===== src/rtl/vga_timing_gen.sv =====
// Parametrised raster timing generator: a pixel-enable divider drives the h/v counters.
// All outputs are registered from the decode of the current counter value on each pixel tick.
module vga_timing_gen #(
  parameter int H_ACTIVE = 640,
  parameter int H_FRONT  = 18,
  parameter int H_SYNC   = 94,
  parameter int H_BACK   = 48,
  parameter int V_ACTIVE = 480,
  parameter int V_FRONT  = 10,
  parameter int V_SYNC   = 2,
  parameter int V_BACK   = 33,
  parameter int H_POL    = 0,
  parameter int V_POL    = 0,
  parameter int CLK_DIV  = 2,
  parameter int CNT_W    = 12
) (
  input  logic             i_clk,
  input  logic             i_rst_n,
  output logic             o_pix_en,
  output logic             o_hsync,
  output logic             o_vsync,
  output logic             o_blank,
  output logic             o_de,
  output logic [CNT_W-1:0] o_x,
  output logic [CNT_W-1:0] o_y,
  output logic             o_line_start,
  output logic             o_frame_start,
  output logic             o_vblank_start
);

  localparam int H_TOT = H_ACTIVE + H_FRONT + H_SYNC + H_BACK;
  localparam int V_TOT = V_ACTIVE + V_FRONT + V_SYNC + V_BACK;
  localparam int DIV_W = (CLK_DIV > 1) ? $clog2(CLK_DIV) : 1;
  localparam int CW1   = CNT_W + 1;

  generate
    if (CLK_DIV < 1) begin : g_bad_div
      $fatal(1, "vga_timing_gen: CLK_DIV must be >= 1");
    end
    if ((H_TOT > (1 << CNT_W)) || (V_TOT > (1 << CNT_W))) begin : g_bad_width
      $fatal(1, "vga_timing_gen: CNT_W too narrow for H_TOT/V_TOT");
    end
    if ((H_SYNC < 1) || (V_SYNC < 1)) begin : g_bad_sync
      $fatal(1, "vga_timing_gen: sync widths must be >= 1");
    end
  endgenerate

  // Decode thresholds are one bit wider so a sync end equal to 2^CNT_W still fits.
  localparam logic [CW1-1:0] H_ACT_C  = CW1'(H_ACTIVE);
  localparam logic [CW1-1:0] HS_START = CW1'(H_ACTIVE + H_FRONT);
  localparam logic [CW1-1:0] HS_END   = CW1'(H_ACTIVE + H_FRONT + H_SYNC);
  localparam logic [CW1-1:0] V_ACT_C  = CW1'(V_ACTIVE);
  localparam logic [CW1-1:0] VS_START = CW1'(V_ACTIVE + V_FRONT);
  localparam logic [CW1-1:0] VS_END   = CW1'(V_ACTIVE + V_FRONT + V_SYNC);

  localparam logic [CNT_W-1:0] H_LAST   = CNT_W'(H_TOT - 1);
  localparam logic [CNT_W-1:0] V_LAST   = CNT_W'(V_TOT - 1);
  localparam logic [DIV_W-1:0] DIV_LAST = DIV_W'(CLK_DIV - 1);

  localparam logic HS_ON = (H_POL != 0);
  localparam logic VS_ON = (V_POL != 0);

  logic [DIV_W-1:0] div;
  logic             tick;
  logic [CNT_W-1:0] h_cnt;
  logic [CNT_W-1:0] v_cnt;
  logic [CW1-1:0]   h_ext;
  logic [CW1-1:0]   v_ext;
  logic             active;
  logic             hs_act;
  logic             vs_act;
  logic             h_zero;

  assign tick = (div == DIV_LAST);

  always_ff @(posedge i_clk or negedge i_rst_n) begin
    if (!i_rst_n) begin
      div <= '0;
    end else if (tick) begin
      div <= '0;
    end else begin
      div <= div + 1'b1;
    end
  end

  always_ff @(posedge i_clk or negedge i_rst_n) begin
    if (!i_rst_n) begin
      h_cnt <= '0;
      v_cnt <= '0;
    end else if (tick) begin
      if (h_cnt == H_LAST) begin
        h_cnt <= '0;
        v_cnt <= (v_cnt == V_LAST) ? '0 : v_cnt + 1'b1;
      end else begin
        h_cnt <= h_cnt + 1'b1;
      end
    end
  end

  always_comb begin
    h_ext  = {1'b0, h_cnt};
    v_ext  = {1'b0, v_cnt};
    active = (h_ext < H_ACT_C) && (v_ext < V_ACT_C);
    hs_act = (h_ext >= HS_START) && (h_ext < HS_END);
    vs_act = (v_ext >= VS_START) && (v_ext < VS_END);
    h_zero = (h_cnt == '0);
  end

  // Level outputs only move on a tick and hold in between.
  always_ff @(posedge i_clk or negedge i_rst_n) begin
    if (!i_rst_n) begin
      o_hsync <= ~HS_ON;
      o_vsync <= ~VS_ON;
      o_blank <= 1'b1;
      o_de    <= 1'b0;
      o_x     <= '0;
      o_y     <= '0;
    end else if (tick) begin
      o_hsync <= hs_act ? HS_ON : ~HS_ON;
      o_vsync <= vs_act ? VS_ON : ~VS_ON;
      o_blank <= ~active;
      o_de    <= active;
      o_x     <= active ? h_cnt : '0;
      o_y     <= active ? v_cnt : '0;
    end
  end

  // Strobes are re-evaluated every edge so they last exactly one clock.
  always_ff @(posedge i_clk or negedge i_rst_n) begin
    if (!i_rst_n) begin
      o_pix_en       <= 1'b0;
      o_line_start   <= 1'b0;
      o_frame_start  <= 1'b0;
      o_vblank_start <= 1'b0;
    end else begin
      o_pix_en       <= tick;
      o_line_start   <= tick && h_zero;
      o_frame_start  <= tick && h_zero && (v_cnt == '0);
      o_vblank_start <= tick && h_zero && (v_ext == V_ACT_C);
    end
  end

endmodule


===== config.mk =====
export PLATFORM = asap7
export DESIGN_NAME = vga_timing_gen
export DESIGN_NICKNAME = d
export VERILOG_FILES = /design/src/rtl/vga_timing_gen.sv
export SDC_FILE = /design/constraint.sdc
export NUM_CORES = 1
export LEC_CHECK = 0
export BUFFER_PORTS_ARGS = -buffer_cell BUFx2_ASAP7_75t_R
export CAP_MARGIN = 10
export CORE_MARGIN = 1.2
export CORE_UTILIZATION = 45
export CORNER = WC
export DETAILED_ROUTE_END_ITERATION = 8
export PLACE_DENSITY = 0.76
export SETUP_SLACK_MARGIN = 40.0
export SKIP_LAST_GASP = 1
export SLEW_MARGIN = 10
export SYNTH_ARGS = -nofsm -noshare
export SYNTH_HDL_FRONTEND = slang
export SYNTH_SLANG_ARGS = --single-unit

===== constraint.sdc =====
# times in ps, capacitances in fF
create_clock -name i_clk -period 600 [get_ports i_clk]
set_clock_uncertainty 20 [all_clocks]
set_input_delay 90 -clock i_clk [delete_from_list [all_inputs] [get_ports i_clk]]
set_output_delay 90 -clock i_clk [all_outputs]
set_load 2 [all_outputs]

### After elaboration in Yosys (flattened, before gate mapping)

Cells that the tools add are included.

* register bits: 57
* input port bits: 2
* output and inout bits: 32
* word-level logic and storage cells: 42

* $add $sub $neg: 3
* order comparisons: 6
* equal/unequal tests: 3
* muxes and demuxes: 7
* bitwise operators: 1
* reductions and logical operators: 9

Operators by type and width (number)
* two-way mux 12 bit: 4
* adder 12 x 1 -> 12 bit, second input constant: 2
* equality test 12 x 10 -> 1 bit, second input constant: 2
* logical NOT 12 bit: 2
* < comparator 12 x 10 -> 1 bit, second input constant: 2
* < comparator 12 x 9 -> 1 bit, second input constant: 2
* equality test 12 x 9 -> 1 bit, second input constant: 1
* greater-or-equal comparator 12 x 10 -> 1 bit, second input constant: 1
* greater-or-equal comparator 12 x 9 -> 1 bit, second input constant: 1
* logical AND 1 bit: 6
* two-way mux 1 bit: 3
* AND reduction 2 bit: 1
* adder 1 bit, second input constant: 1
* NOT 1 bit: 1

### Logic depth before layout (Yosys ltp)

Gate-level depths: netlist (run 1).

* depth after elaboration: 3
* gate-level depth with buffers: 7

### Worst setup path before layout (run 1)

No wires, ideal clock.

* kind: reg2reg
* start: register div
* end: register v_cnt[11]
* arrival time: 454.1 ps
* data required time: 545.7 ps
* setup slack: 91.6 ps
* stages on the path, launching flop included: 7
* path buffers: 2
* clock period less this slack: 508.4 ps
* cell sequence: DFFASRHQNx1 BUFx6f OR4x1 OR5x1 BUFx3 OR5x1 XOR2x2

* word-level cells in the longest chain between the ends: 1

RTL lines
* start, declared: RTL line 63 `logic [DIV_W-1:0] div;`
* start signal, assigned: RTL line 82 `div <= div + 1'b1;`
* AND reduction 2 bit (no source line)
* end signal, assigned: RTL line 93 `v_cnt <= (v_cnt == V_LAST) ? '0 : v_cnt + 1'b1;`
* end, declared: RTL line 66 `logic [CNT_W-1:0] v_cnt;`

No other way between the ends.
A chain may end at the register's enable or synchronous reset.

### Worst setup path in the final report (run 1)

* start: register h_cnt[1]
* end: register v_cnt[11]

* word-level cells in the longest chain between the ends: 2

RTL lines
* start, declared: RTL line 65 `logic [CNT_W-1:0] h_cnt;`
* start signal, assigned: RTL line 95 `h_cnt <= h_cnt + 1'b1;`
* equality test 12 x 10 -> 1 bit: RTL line 91 `if (h_cnt == H_LAST) begin`
* AND reduction 2 bit (no source line)

No other way between the ends.

==> metrics.txt, run 1 <==
# TYPE chip_impl_metric gauge
chip_impl_info{name="outcome",value="finished clean"} 1
chip_impl_metric{name="nFillCells",unit=""} 409
chip_impl_info{name="crit_family",value="simple AND/OR/NAND/NOR gates"} 1
chip_impl_info{name="crit_path_end_kind",value="register"} 1
chip_impl_metric{name="cts.path.max_buffers",unit=""} 2
chip_impl_metric{name="initial_core_util",unit="%"} 47.3
chip_impl_metric{name="report.final.hold_viol_count",unit=""} 0
chip_impl_metric{name="fin_ws",unit="ps"} 71.5
chip_impl_metric{name="grt_overflow_total",unit=""} 0
chip_impl_metric{name="drt_first_pass_iters",unit=""} 2
chip_impl_info{name="critical_path.reg2reg.endpoint",value="v_cnt[11]$_DFFE_PN0P_"} 1
chip_impl_metric{name="diode_count",unit=""} 0
chip_impl_metric{name="synth.avg_cell_area",unit="um2"} 0.160
chip_impl_metric{name="report.final.setup_viol",unit=""} 0
chip_impl_info{name="cts_tree",value="done"} 1
chip_impl_metric{name="timing.reg2reg.worst_path_depth",unit=""} 4
chip_impl_info{name="crit_path_category",value="reg2reg"} 1
chip_impl_metric{name="cell_area_after_technology_mapping",unit="um2"} 36.6
chip_impl_metric{name="placement.setup.worst_slack",unit="ps"} 87.7
chip_impl_metric{name="place_hpwl",unit="um"} 452
chip_impl_metric{name="io_pins",unit=""} 34
chip_impl_metric{name="avgRoutedWirePerCell",unit="um"} 1.64
chip_impl_metric{name="finalNetCount",unit=""} 306
chip_impl_metric{name="worstPathBufferInverterCount",unit=""} 0
chip_impl_metric{name="powerDensity",unit="nW/um2"} 2130
chip_impl_metric{name="post-route-cell-area",unit="um2"} 42.5
chip_impl_metric{name="yosysUniqueCellTypes",unit=""} 30
chip_impl_metric{name="final_antenna_violating_net_count",unit=""} 0
chip_impl_metric{name="area_used_by_multi_input_combinational_logic",unit="um2"} 13.2
chip_impl_metric{name="die_width",unit="um"} 11.4
chip_impl_metric{name="cts.sink_count",unit=""} 52
chip_impl_metric{name="req_time_crit_path",unit="ps"} 641
chip_impl_metric{name="via_count",unit=""} 2288
chip_impl_metric{name="layout_min_cycle_time",unit="ps"} 529
chip_impl_metric{name="clk-insertion-delay-late",unit="ps"} 88
chip_impl_metric{name="totalWireLength",unit="um"} 605
chip_impl_metric{name="drv_cap",unit=""} 0
chip_impl_metric{name="rrSetupSlack",unit="ps"} 71
chip_impl_metric{name="cts_max_level",unit=""} 2
chip_impl_metric{name="route.m3.wl",unit="um"} 302
chip_impl_metric{name="tritoncts.num_buffers",unit=""} 5
chip_impl_metric{name="die-area",unit="um2"} 130
chip_impl_metric{name="setup_total_negative_slack",unit="ps"} 0
chip_impl_info{name="clockRootBuffer",value="BUFx2"} 1
chip_impl_metric{name="grt_max_degree",unit=""} 32
chip_impl_metric{name="m4_routed_wirelength",unit="um"} 56
chip_impl_info{name="rsz0062_at_grt",value="false"} 1
chip_impl_metric{name="post_cts_hold_buffer_count",unit=""} 0
chip_impl_info{name="worst_path_most_repeated_cell",value="OR5x1"} 1
chip_impl_metric{name="finalMaxSlewViolations",unit=""} 0
chip_impl_metric{name="initial_drc_count",unit=""} 54
chip_impl_metric{name="post_drt_via_cell_ratio",unit=""} 6.20
chip_impl_metric{name="p_r_area_growth_vs_syn",unit="%"} 16.0
chip_impl_info{name="crit_chain",value="OR4x1 -> OR5x1 -> OR5x1 -> XOR2x2"} 1
chip_impl_metric{name="grt_pass1_vias",unit=""} 2071
chip_impl_info{name="reg2reg_from",value="h_cnt[1]$_DFFE_PN0P_"} 1
chip_impl_metric{name="max_slew.worst_pin.slew",unit="ps"} 223
chip_impl_metric{name="max-vdd-ir-drop",unit="V"} 0.000979
chip_impl_metric{name="leakagePower",unit="nW"} 462
chip_impl_metric{name="post_syn_instances",unit=""} 229
chip_impl_metric{name="die_height",unit="um"} 11.4
chip_impl_metric{name="critical_path.max_fanout",unit=""} 7
chip_impl_metric{name="placement.io_buffers",unit=""} 28
chip_impl_metric{name="wire_length_the_detailed_router_placed_on_m2",unit="um"} 228
chip_impl_metric{name="core_area",unit="um2"} 77.4
chip_impl_metric{name="drc",unit=""} 0
chip_impl_metric{name="count_of_buffers_added_by_post_cts_timing_repair_for_setup",unit=""} 0
chip_impl_metric{name="grt_pass1_wl",unit="mm"} 1.01
chip_impl_metric{name="timing.critical_path.arrival",unit="ps"} 569
chip_impl_metric{name="ff_latch_area",unit="um2"} 19.7
chip_impl_metric{name="post_cts.resized_instances",unit=""} 0
chip_impl_metric{name="synth_seq_cells",unit=""} 52
chip_impl_metric{name="grt.total_usage",unit="%"} 5.76
chip_impl_metric{name="fraction_of_final_layout_cells_sized_beyond_drive_strength_1",unit="%"} 25.2
chip_impl_metric{name="cts.reportedPaths.clkPinSlew",unit="ps"} 74
chip_impl_info{name="setup.worst_path.start_class",value="register"} 1
chip_impl_metric{name="gp_congestion",unit=""} 0.556
chip_impl_metric{name="floorplan.rows",unit=""} 32
chip_impl_metric{name="number_of_warnings_reported_in_the_yosys_synthesis_log",unit=""} 1
chip_impl_metric{name="slew_headroom",unit="%"} 30.2
chip_impl_metric{name="yosysSeqAreaShare",unit="%"} 53.8
chip_impl_info{name="hold_class",value="in2async"} 1
chip_impl_info{name="cp_slowest_cell",value="DFFASRHQNx1"} 1
chip_impl_metric{name="placed_cell_area",unit="um2"} 41.8
chip_impl_metric{name="layout_worst_path_cycle_share",unit="%"} 88.1
chip_impl_metric{name="cp_slowest_stage_delay",unit="ps"} 135
chip_impl_metric{name="max_clock_freq",unit="GHz"} 1.89
[power by group]
part	switching (W)	leakage [nW]	internal, W
registers	0	107	0.0000484
clock network	0.0000252	10.8	0.0000128
logic	0.00000371	344	0.000000176
total	0.0000289	462	0.0000613
[per-layer routing]
layer | share of wire [%] | up-vias | track usage, %
M1 | - | 844 | -
M6 | 0 | 0 | 0
M3 | 50 | 129 | 11.6
M5 | 2.8 | 0 | 1.73
M4 | 9.3 | 18 | 1.52
M2 | 38 | 1297 | 13.2
M7 | 0 | - | 0
[state kept, by name, summed over array words and instances, names as in the netlist]
name	flops
div	1
h_cnt	12
o_blank	1
o_de	1
o_frame_start	1
o_hsync	1
o_line_start	1
o_pix_en	1
o_vblank_start	1
o_vsync	1
o_x	10
o_y	9
v_cnt	12
[cell usage after synthesis]
cell type | number | area (um2)
DFFASRHQNx1 | 52 | 19.7
INVx1 | 38 | 1.66
BUFx2 | 21 | 1.53
OAI22x1 | 19 | 2.77
NOR2x1 | 10 | 0.875
XOR2x2 | 10 | 1.60
AND3x1 | 7 | 0.612
OR3x1 | 7 | 0.612
OR4x1 | 7 | 0.714
OR5x1 | 7 | 0.816
AND2x2 | 5 | 0.437
AND4x1 | 5 | 0.510
AO21x1 | 5 | 0.437
XNOR2x2 | 5 | 0.802
OAI21x1 | 4 | 0.467
OR2x2 | 4 | 0.350
OA211x2 | 3 | 0.350
AND5x1 | 2 | 0.233
AO22x1 | 2 | 0.262
AOI21x1 | 2 | 0.233
BUFx3 | 2 | 0.175
BUFx6f | 2 | 0.292
NAND3x1 | 2 | 0.321
OA21x2 | 2 | 0.204
NAND2x1 | 1 | 0.0875
NOR3x1 | 1 | 0.160
OA22x2 | 1 | 0.146
TIEHIx1 | 1 | 0.0437
TIELOx1 | 1 | 0.0437
XNOR2x1 | 1 | 0.175
[layout by cell type (no fill, tap or decap), drive strengths merged]
| cell type | Yosys | layout |
|---|---|---|
| AO21 | 5 | 5 |
| NOR3 | 1 | 1 |
| XNOR2 | 6 | 6 |
| AND3 | 7 | 7 |
| DFFASRHQN | 52 | 52 |
| NAND3 | 2 | 2 |
| OR3 | 7 | 7 |
| OAI21 | 4 | 4 |
| TIEHI | 1 | 52 |
| INV | 38 | 40 |
| AND2 | 5 | 5 |
| BUF | 25 | 44 |
| OR5 | 7 | 7 |
| OA211 | 3 | 3 |
| NAND2 | 1 | 1 |
| TIELO | 1 | 5 |
| OR4 | 7 | 7 |
| AOI21 | 2 | 2 |
| OA22 | 1 | 1 |
| NOR2 | 10 | 10 |
| AO22 | 2 | 2 |
| XOR2 | 10 | 10 |
| AND5 | 2 | 2 |
| OR2 | 4 | 4 |
| OA21 | 2 | 2 |
| OAI22 | 19 | 19 |
| AND4 | 5 | 5 |
[worst max path at each step]
stage	startpoint	end	slack (ps)	cells past startpoint
2_1_floorplan	div$_DFF_PN0_	v_cnt[11]$_DFFE_PN0P_	92	6
3_3_place_gp	h_cnt[1]$_DFFE_PN0P_	v_cnt[11]$_DFFE_PN0P_	92	4
3_5_place_dp	h_cnt[1]$_DFFE_PN0P_	v_cnt[11]$_DFFE_PN0P_	88	4
4_1_cts	h_cnt[1]$_DFFE_PN0P_	v_cnt[11]$_DFFE_PN0P_	74	4
5_1_grt	h_cnt[1]$_DFFE_PN0P_	v_cnt[11]$_DFFE_PN0P_	58	4
6_report	h_cnt[1]$_DFFE_PN0P_	v_cnt[11]$_DFFE_PN0P_	71	4
[through the flow]
| stage | util (%) | hold slack (ps) | std cells | total power (W) |
|---|---|---|---|---|
| finish | 54.9 | 12.3 | 369 | 0.0000907 |
| CTS | 54.9 | 13.3 | 369 | 0.0000913 |
| detailed placement | 54.0 | 63.6 | 361 | 0.0000543 |
| global placement | 54.0 | 63.1 | 361 | 0.0000543 |
| floorplan | - | 27.2 | 284 | 0.0000529 |
| global route | 54.9 | 12.8 | 369 | 0.0000940 |
[final cells by class]
class | count | area share (%)
Clock buffer | 6 | 1.27
Sequential cell | 52 | 46.4
Timing Repair Buffer | 38 | 6.72
Multi-Input combinational cell | 112 | 31.0
Inverter | 38 | 3.95
Tie cell | 57 | 5.87
Tap cell | 64 | 4.39
Clock inverter | 2 | 0.412
[kinds of logic after synthesis]
logic type	after synthesis	share of synthesized area, %
buf+inv	63	9.99
simple gates	58	15.6
flops	52	53.8
compound gates	38	13.3
xor+xnor	16	7.04
other cells	2	0.239
Power figures use the tool's default switching activity.
==> run 2, diff against run 1 <==
PLACE_DENSITY = 0.66   (was 0.76)
==> metrics.txt, run 2 (synthesis gave the netlist of run 1 again) <==
# TYPE chip_impl_metric gauge
chip_impl_info{name="outcome",value="finished clean"} 1
chip_impl_metric{name="setup_total_negative_slack",unit="ps"} 0
chip_impl_info{name="worst_path_most_repeated_cell",value="OR5x1"} 1
chip_impl_metric{name="initial_core_util",unit="%"} 47.3
chip_impl_metric{name="avgRoutedWirePerCell",unit="um"} 1.77
chip_impl_info{name="crit_chain",value="OR4x1 -> OR5x1 -> OR5x1 -> XOR2x2"} 1
chip_impl_metric{name="post_drt_via_cell_ratio",unit=""} 6.19
chip_impl_info{name="largestRegisters",value="h_cnt (12), v_cnt (12), o_x (10)"} 1
chip_impl_metric{name="layout_worst_path_cycle_share",unit="%"} 88.5
chip_impl_metric{name="power.total",unit="W"} 0.0000855
chip_impl_metric{name="cts_max_level",unit=""} 2
chip_impl_metric{name="cp_slowest_stage_delay",unit="ps"} 136
chip_impl_metric{name="req_time_crit_path",unit="ps"} 643
chip_impl_info{name="crit_path_end_kind",value="register"} 1
chip_impl_info{name="rsz0062_at_grt",value="false"} 1
chip_impl_metric{name="cts.reportedPaths.clkPinSlew",unit="ps"} 73
chip_impl_metric{name="timing.critical_path.arrival",unit="ps"} 575
chip_impl_metric{name="finalMaxSlewViolations",unit=""} 0
chip_impl_metric{name="placement.io_buffers",unit=""} 28
chip_impl_info{name="hold_class",value="in2async"} 1
chip_impl_metric{name="place_inst",unit=""} 362
chip_impl_metric{name="max-vdd-ir-drop",unit="V"} 0.000876
chip_impl_info{name="clockRootBuffer",value="BUFx2"} 1
chip_impl_metric{name="grt.total_usage",unit="%"} 6.17
chip_impl_metric{name="p_r_area_growth_vs_syn",unit="%"} 15.8
chip_impl_metric{name="die_width",unit="um"} 11.4
chip_impl_metric{name="clk-insertion-delay-late",unit="ps"} 88
chip_impl_metric{name="drc",unit=""} 0
chip_impl_metric{name="diode_count",unit=""} 0
chip_impl_info{name="setup.worst_path.start_class",value="register"} 1
chip_impl_metric{name="leakagePower",unit="nW"} 459
chip_impl_metric{name="report.final.setup_viol",unit=""} 0
chip_impl_metric{name="gp_congestion",unit=""} 0.551
chip_impl_metric{name="drt_first_pass_iters",unit=""} 4
chip_impl_metric{name="report.final.hold_viol_count",unit=""} 0
chip_impl_metric{name="drv_cap",unit=""} 0
chip_impl_info{name="most_frequent_cells_in_the_layout",value="DFFASRHQNx1 (52), TIEHIx1 (52), BUFx2 (44)"} 1
chip_impl_metric{name="initial_drc_count",unit=""} 62
chip_impl_metric{name="grt_pass1_vias",unit=""} 2094
chip_impl_metric{name="core_area",unit="um2"} 77.4
chip_impl_metric{name="max_slew.worst_pin.slew",unit="ps"} 225
chip_impl_metric{name="finalNetCount",unit=""} 308
chip_impl_metric{name="cts.sink_count",unit=""} 52
chip_impl_metric{name="layout_min_cycle_time",unit="ps"} 531
chip_impl_metric{name="grt_max_degree",unit=""} 25
chip_impl_metric{name="via_count",unit=""} 2289
chip_impl_metric{name="critical_path.max_fanout",unit=""} 7
chip_impl_metric{name="totalWireLength",unit="um"} 654
chip_impl_metric{name="fraction_of_final_layout_cells_sized_beyond_drive_strength_1",unit="%"} 25.5
chip_impl_metric{name="count_of_buffers_added_by_post_cts_timing_repair_for_setup",unit=""} 0
chip_impl_metric{name="tritoncts.num_buffers",unit=""} 5
chip_impl_metric{name="powerDensity",unit="nW/um2"} 2020
chip_impl_metric{name="floorplan.rows",unit=""} 32
chip_impl_info{name="cts_tree",value="done"} 1
chip_impl_metric{name="max_clock_freq",unit="GHz"} 1.88
chip_impl_metric{name="slew_headroom",unit="%"} 29.7
chip_impl_metric{name="die-area",unit="um2"} 130
chip_impl_metric{name="stdcell_count",unit=""} 370
chip_impl_metric{name="grt_pass1_wl",unit="mm"} 1.06
chip_impl_info{name="cp_slowest_cell",value="DFFASRHQNx1"} 1
chip_impl_metric{name="finalHoldWorstSlack",unit="ps"} 3.43
chip_impl_metric{name="final_antenna_violating_net_count",unit=""} 0
chip_impl_info{name="crit_path_category",value="reg2reg"} 1
chip_impl_metric{name="io_pins",unit=""} 34
chip_impl_metric{name="place_hpwl",unit="um"} 480
chip_impl_metric{name="grt_overflow_total",unit=""} 0
chip_impl_metric{name="cts.path.max_buffers",unit=""} 2
chip_impl_metric{name="die_height",unit="um"} 11.4
[run 2: cell count changes in the layout (fill, tap and decap cells not counted), sizes merged]
cell  previous run  this run
BUF             44        45
[run 2: per-layer routing]
layer / global-route usage (%) / routed length, um
M7: 0 / 0
M6: 0 / 0
M5: 1.54 / 14
M4: 1.88 / 50
M3: 12.4 / 333
M2: 14.2 / 255
[run 2: worst max-delay path, delay by kind of cell, from the launching register on]
| family | cells | cell delay (ps) |
|---|---|---|
| flops | 1 | 136 |
| simple gates | 3 | 298 |
| xor+xnor | 1 | 53 |
[run 2: worst paths after layout]
| check | from | endpoint | slack, ps | depth (start not counted) |
|---|---|---|---|---|
| worst min register to register | o_x[3]$_DFFE_PN0P_ | o_x[3]$_DFFE_PN0P_ | 60 | 1 |
| worst max-delay path | h_cnt[1]$_DFFE_PN0P_ | v_cnt[11]$_DFFE_PN0P_ | 69 | 4 |
| worst max register to register | h_cnt[1]$_DFFE_PN0P_ | v_cnt[11]$_DFFE_PN0P_ | 69 | 4 |
| max in group asynchronous | i_rst_n | h_cnt[9]$_DFFE_PN0P_ | 408 | 3 |
| worst min-delay path | i_rst_n | o_y[6]$_DFFE_PN0P_ | 3 | 2 |
| min in group i_clk | o_x[3]$_DFFE_PN0P_ | o_x[3]$_DFFE_PN0P_ | 60 | 1 |
[run 2: per-stage QoR]
step	instance area (um2)	util, %	worst slack (ps)
final	42.4	54.8	68.8
after global routing	42.4	54.8	57.0
after global placement	41.8	54.0	90.2
after CTS	42.4	54.8	68.5
after floorplan	39.0	-	91.6
after detailed placement	41.8	54.0	81.3
[run 2: power by group]
group / internal (W) / leakage (nW) / total [W] / switching [W]
Combinational: 0.000000271 / 345 / 0.00000441 / 0.00000379
Clock: 0.00000799 / 6.84 / 0.0000327 / 0.0000247
Sequential: 0.0000484 / 107 / 0.0000485 / 0
[run 2: layout make-up]
| class | count | area (um2) |
|---|---|---|
| Clock buffer | 5 | 0.365 |
| Clock inverter | 2 | 0.146 |
| Fill cell | 418 | 35.0 |
| Inverter | 38 | 1.68 |
| Multi-Input combinational cell | 112 | 13.2 |
| Sequential cell | 52 | 19.7 |
| Tap cell | 64 | 1.87 |
| Tie cell | 57 | 2.49 |
| Timing Repair Buffer | 40 | 2.99 |
[run 2: what timing repair did]
action,4_1_cts,5_1_grt
endpoints found under the hold margin,13,0
hold buffers,1,0
gates resized for setup,0,0
==> run 3, diff against run 2 <==
clock period = 650 ps   (was 600 ps; I/O delays follow)
==> metrics.txt, run 3 (synthesis gave the netlist of run 1 again) <==
# TYPE chip_impl_metric gauge
chip_impl_info{name="outcome",value="finished clean"} 1
chip_impl_metric{name="fin_util",unit="%"} 54.1
chip_impl_metric{name="leakagePower",unit="nW"} 446
chip_impl_metric{name="slew_headroom",unit="%"} 30.6
chip_impl_metric{name="finalMaxSlewViolations",unit=""} 0
chip_impl_info{name="rsz0062_at_grt",value="false"} 1
chip_impl_info{name="critical_path.reg2reg.endpoint",value="v_cnt[11]$_DFFE_PN0P_"} 1
chip_impl_metric{name="drt_first_pass_iters",unit=""} 4
chip_impl_metric{name="max_slew.worst_pin.slew",unit="ps"} 222
chip_impl_metric{name="place_hpwl",unit="um"} 453
chip_impl_metric{name="cts.sink_count",unit=""} 52
chip_impl_metric{name="cp_slowest_stage_delay",unit="ps"} 141
chip_impl_metric{name="wire_length_the_detailed_router_placed_on_m2",unit="um"} 247
chip_impl_metric{name="final_antenna_violating_net_count",unit=""} 0
chip_impl_info{name="largestRegisters",value="h_cnt (12), v_cnt (12), o_x (10)"} 1
chip_impl_info{name="reg2reg_from",value="h_cnt[0]$_DFFE_PN0P_"} 1
chip_impl_metric{name="grt_pass1_wl",unit="mm"} 1.02
chip_impl_metric{name="tritoncts.num_buffers",unit=""} 5
chip_impl_metric{name="die-area",unit="um2"} 130
chip_impl_metric{name="power.total",unit="W"} 0.0000783
chip_impl_metric{name="placement.io_buffers",unit=""} 28
chip_impl_metric{name="p_r_area_growth_vs_syn",unit="%"} 14.4
chip_impl_metric{name="drc",unit=""} 0
chip_impl_metric{name="req_time_crit_path",unit="ps"} 690
chip_impl_metric{name="powerDensity",unit="nW/um2"} 1870
chip_impl_info{name="crit_path_end_kind",value="register"} 1
chip_impl_metric{name="report.final.hold_viol_count",unit=""} 0
chip_impl_metric{name="cts.path.max_buffers",unit=""} 2
chip_impl_metric{name="setup_total_negative_slack",unit="ps"} 0
chip_impl_metric{name="max-vdd-ir-drop",unit="V"} 0.000822
chip_impl_metric{name="totalWireLength",unit="um"} 618
chip_impl_metric{name="timing.critical_path.arrival",unit="ps"} 577
chip_impl_metric{name="io_pins",unit=""} 34
chip_impl_metric{name="diode_count",unit=""} 0
chip_impl_metric{name="floorplan.rows",unit=""} 32
chip_impl_metric{name="m4_routed_wirelength",unit="um"} 55
chip_impl_metric{name="placed_cell_area",unit="um2"} 41.4
chip_impl_metric{name="timing.reg2reg.worst_path_depth",unit=""} 4
chip_impl_info{name="most_frequent_cells_in_the_layout",value="DFFASRHQNx1 (52), TIEHIx1 (52), BUFx2 (38)"} 1
chip_impl_metric{name="stdcell_count",unit=""} 364
chip_impl_metric{name="post_drt_via_cell_ratio",unit=""} 6.33
chip_impl_metric{name="fraction_of_final_layout_cells_sized_beyond_drive_strength_1",unit="%"} 24.0
chip_impl_info{name="crit_chain",value="OR4x1 -> OR5x1 -> OR5x1 -> XOR2x2"} 1
chip_impl_info{name="cts_tree",value="done"} 1
chip_impl_metric{name="layout_min_cycle_time",unit="ps"} 537
chip_impl_metric{name="grt_pass1_vias",unit=""} 2053
chip_impl_metric{name="cts.reportedPaths.clkPinSlew",unit="ps"} 71
chip_impl_metric{name="max_clock_freq",unit="GHz"} 1.86
chip_impl_metric{name="count_of_buffers_added_by_post_cts_timing_repair_for_setup",unit=""} 0
chip_impl_info{name="setup.worst_path.start_class",value="register"} 1
chip_impl_info{name="worst_path_most_repeated_cell",value="OR5x1"} 1
chip_impl_metric{name="grt_overflow_total",unit=""} 0
chip_impl_metric{name="route.m3.wl",unit="um"} 302
chip_impl_metric{name="clk-insertion-delay-late",unit="ps"} 86
chip_impl_metric{name="grt.total_usage",unit="%"} 5.82
chip_impl_metric{name="cts_max_level",unit=""} 2
chip_impl_metric{name="drv_cap",unit=""} 0
chip_impl_info{name="crit_path_category",value="reg2reg"} 1
chip_impl_metric{name="gp_congestion",unit=""} 0.540
chip_impl_metric{name="initial_drc_count",unit=""} 79
chip_impl_metric{name="critical_path.max_fanout",unit=""} 7
chip_impl_info{name="cp_slowest_cell",value="DFFASRHQNx1"} 1
chip_impl_metric{name="place_inst",unit=""} 357
chip_impl_metric{name="layout_worst_path_cycle_share",unit="%"} 82.6
chip_impl_info{name="hold_class",value="in2async"} 1
chip_impl_metric{name="initial_core_util",unit="%"} 47.3
chip_impl_metric{name="finalNetCount",unit=""} 302
chip_impl_metric{name="post_cts.resized_instances",unit=""} 0
chip_impl_metric{name="report.final.setup_viol",unit=""} 0
chip_impl_metric{name="post-route-cell-area",unit="um2"} 41.9
chip_impl_metric{name="avgRoutedWirePerCell",unit="um"} 1.70
chip_impl_metric{name="rrSetupSlack",unit="ps"} 113
chip_impl_metric{name="grt_max_degree",unit=""} 25
chip_impl_metric{name="core_area",unit="um2"} 77.4
chip_impl_info{name="clockRootBuffer",value="BUFx2"} 1
chip_impl_metric{name="die_height",unit="um"} 11.4
chip_impl_metric{name="via_count",unit=""} 2304
chip_impl_metric{name="post_cts_hold_buffer_count",unit=""} 0
chip_impl_metric{name="die_width",unit="um"} 11.4
-- run 3: where the power goes --
group	switching (W)	total (W)	internal [W]	leakage (nW)
Combinational	0.00000348	0.00000401	0.000000194	332
Clock	0.0000222	0.0000296	0.00000736	6.84
Sequential	0	0.0000447	0.0000446	107
-- run 3: per-layer routing --
layer  up-vias  track usage (%)  part of all wire (%)
M5           0             1.20                   1.9
M7           -                0                     0
M2        1317             14.2                    40
M3         134             11.1                    49
M6           0                0                     0
M4          18             1.94                   8.9
M1         835                -                     -
-- run 3: worst max-delay path, delay by kind of cell (launching register included) --
| kind | cells | cell delay (ps) |
|---|---|---|
| flops | 1 | 141 |
| xor+xnor | 1 | 54 |
| simple gates | 3 | 296 |
-- run 3: final cells by class --
type | instances | area, um2
clock buffer | 5 | 0.365
inverter | 38 | 1.68
timing repair buffer | 34 | 2.49
multi-input combinational | 112 | 13.2
fill | 419 | 35.5
tie | 57 | 2.49
tap | 64 | 1.87
sequential | 52 | 19.7
clock inverter | 2 | 0.146
-- run 3: how the worst max path moves through the flow --
stage / startpoint / end / slack [ps]
floorplan: div$_DFF_PN0_ / v_cnt[11]$_DFFE_PN0P_ / 142
global placement: h_cnt[0]$_DFFE_PN0P_ / v_cnt[11]$_DFFE_PN0P_ / 132
detailed placement: h_cnt[0]$_DFFE_PN0P_ / v_cnt[11]$_DFFE_PN0P_ / 128
CTS: h_cnt[0]$_DFFE_PN0P_ / v_cnt[11]$_DFFE_PN0P_ / 115
global route: h_cnt[0]$_DFFE_PN0P_ / v_cnt[11]$_DFFE_PN0P_ / 106
finish: h_cnt[0]$_DFFE_PN0P_ / v_cnt[11]$_DFFE_PN0P_ / 113
-- run 3: metrics by stage --
step	worst slack (ps)	hold slack [ps]
final	113	6.82
after global routing	106	6.78
after CTS	115	8.18
after detailed placement	128	63.2
after global placement	132	63.0
after floorplan	142	34.7
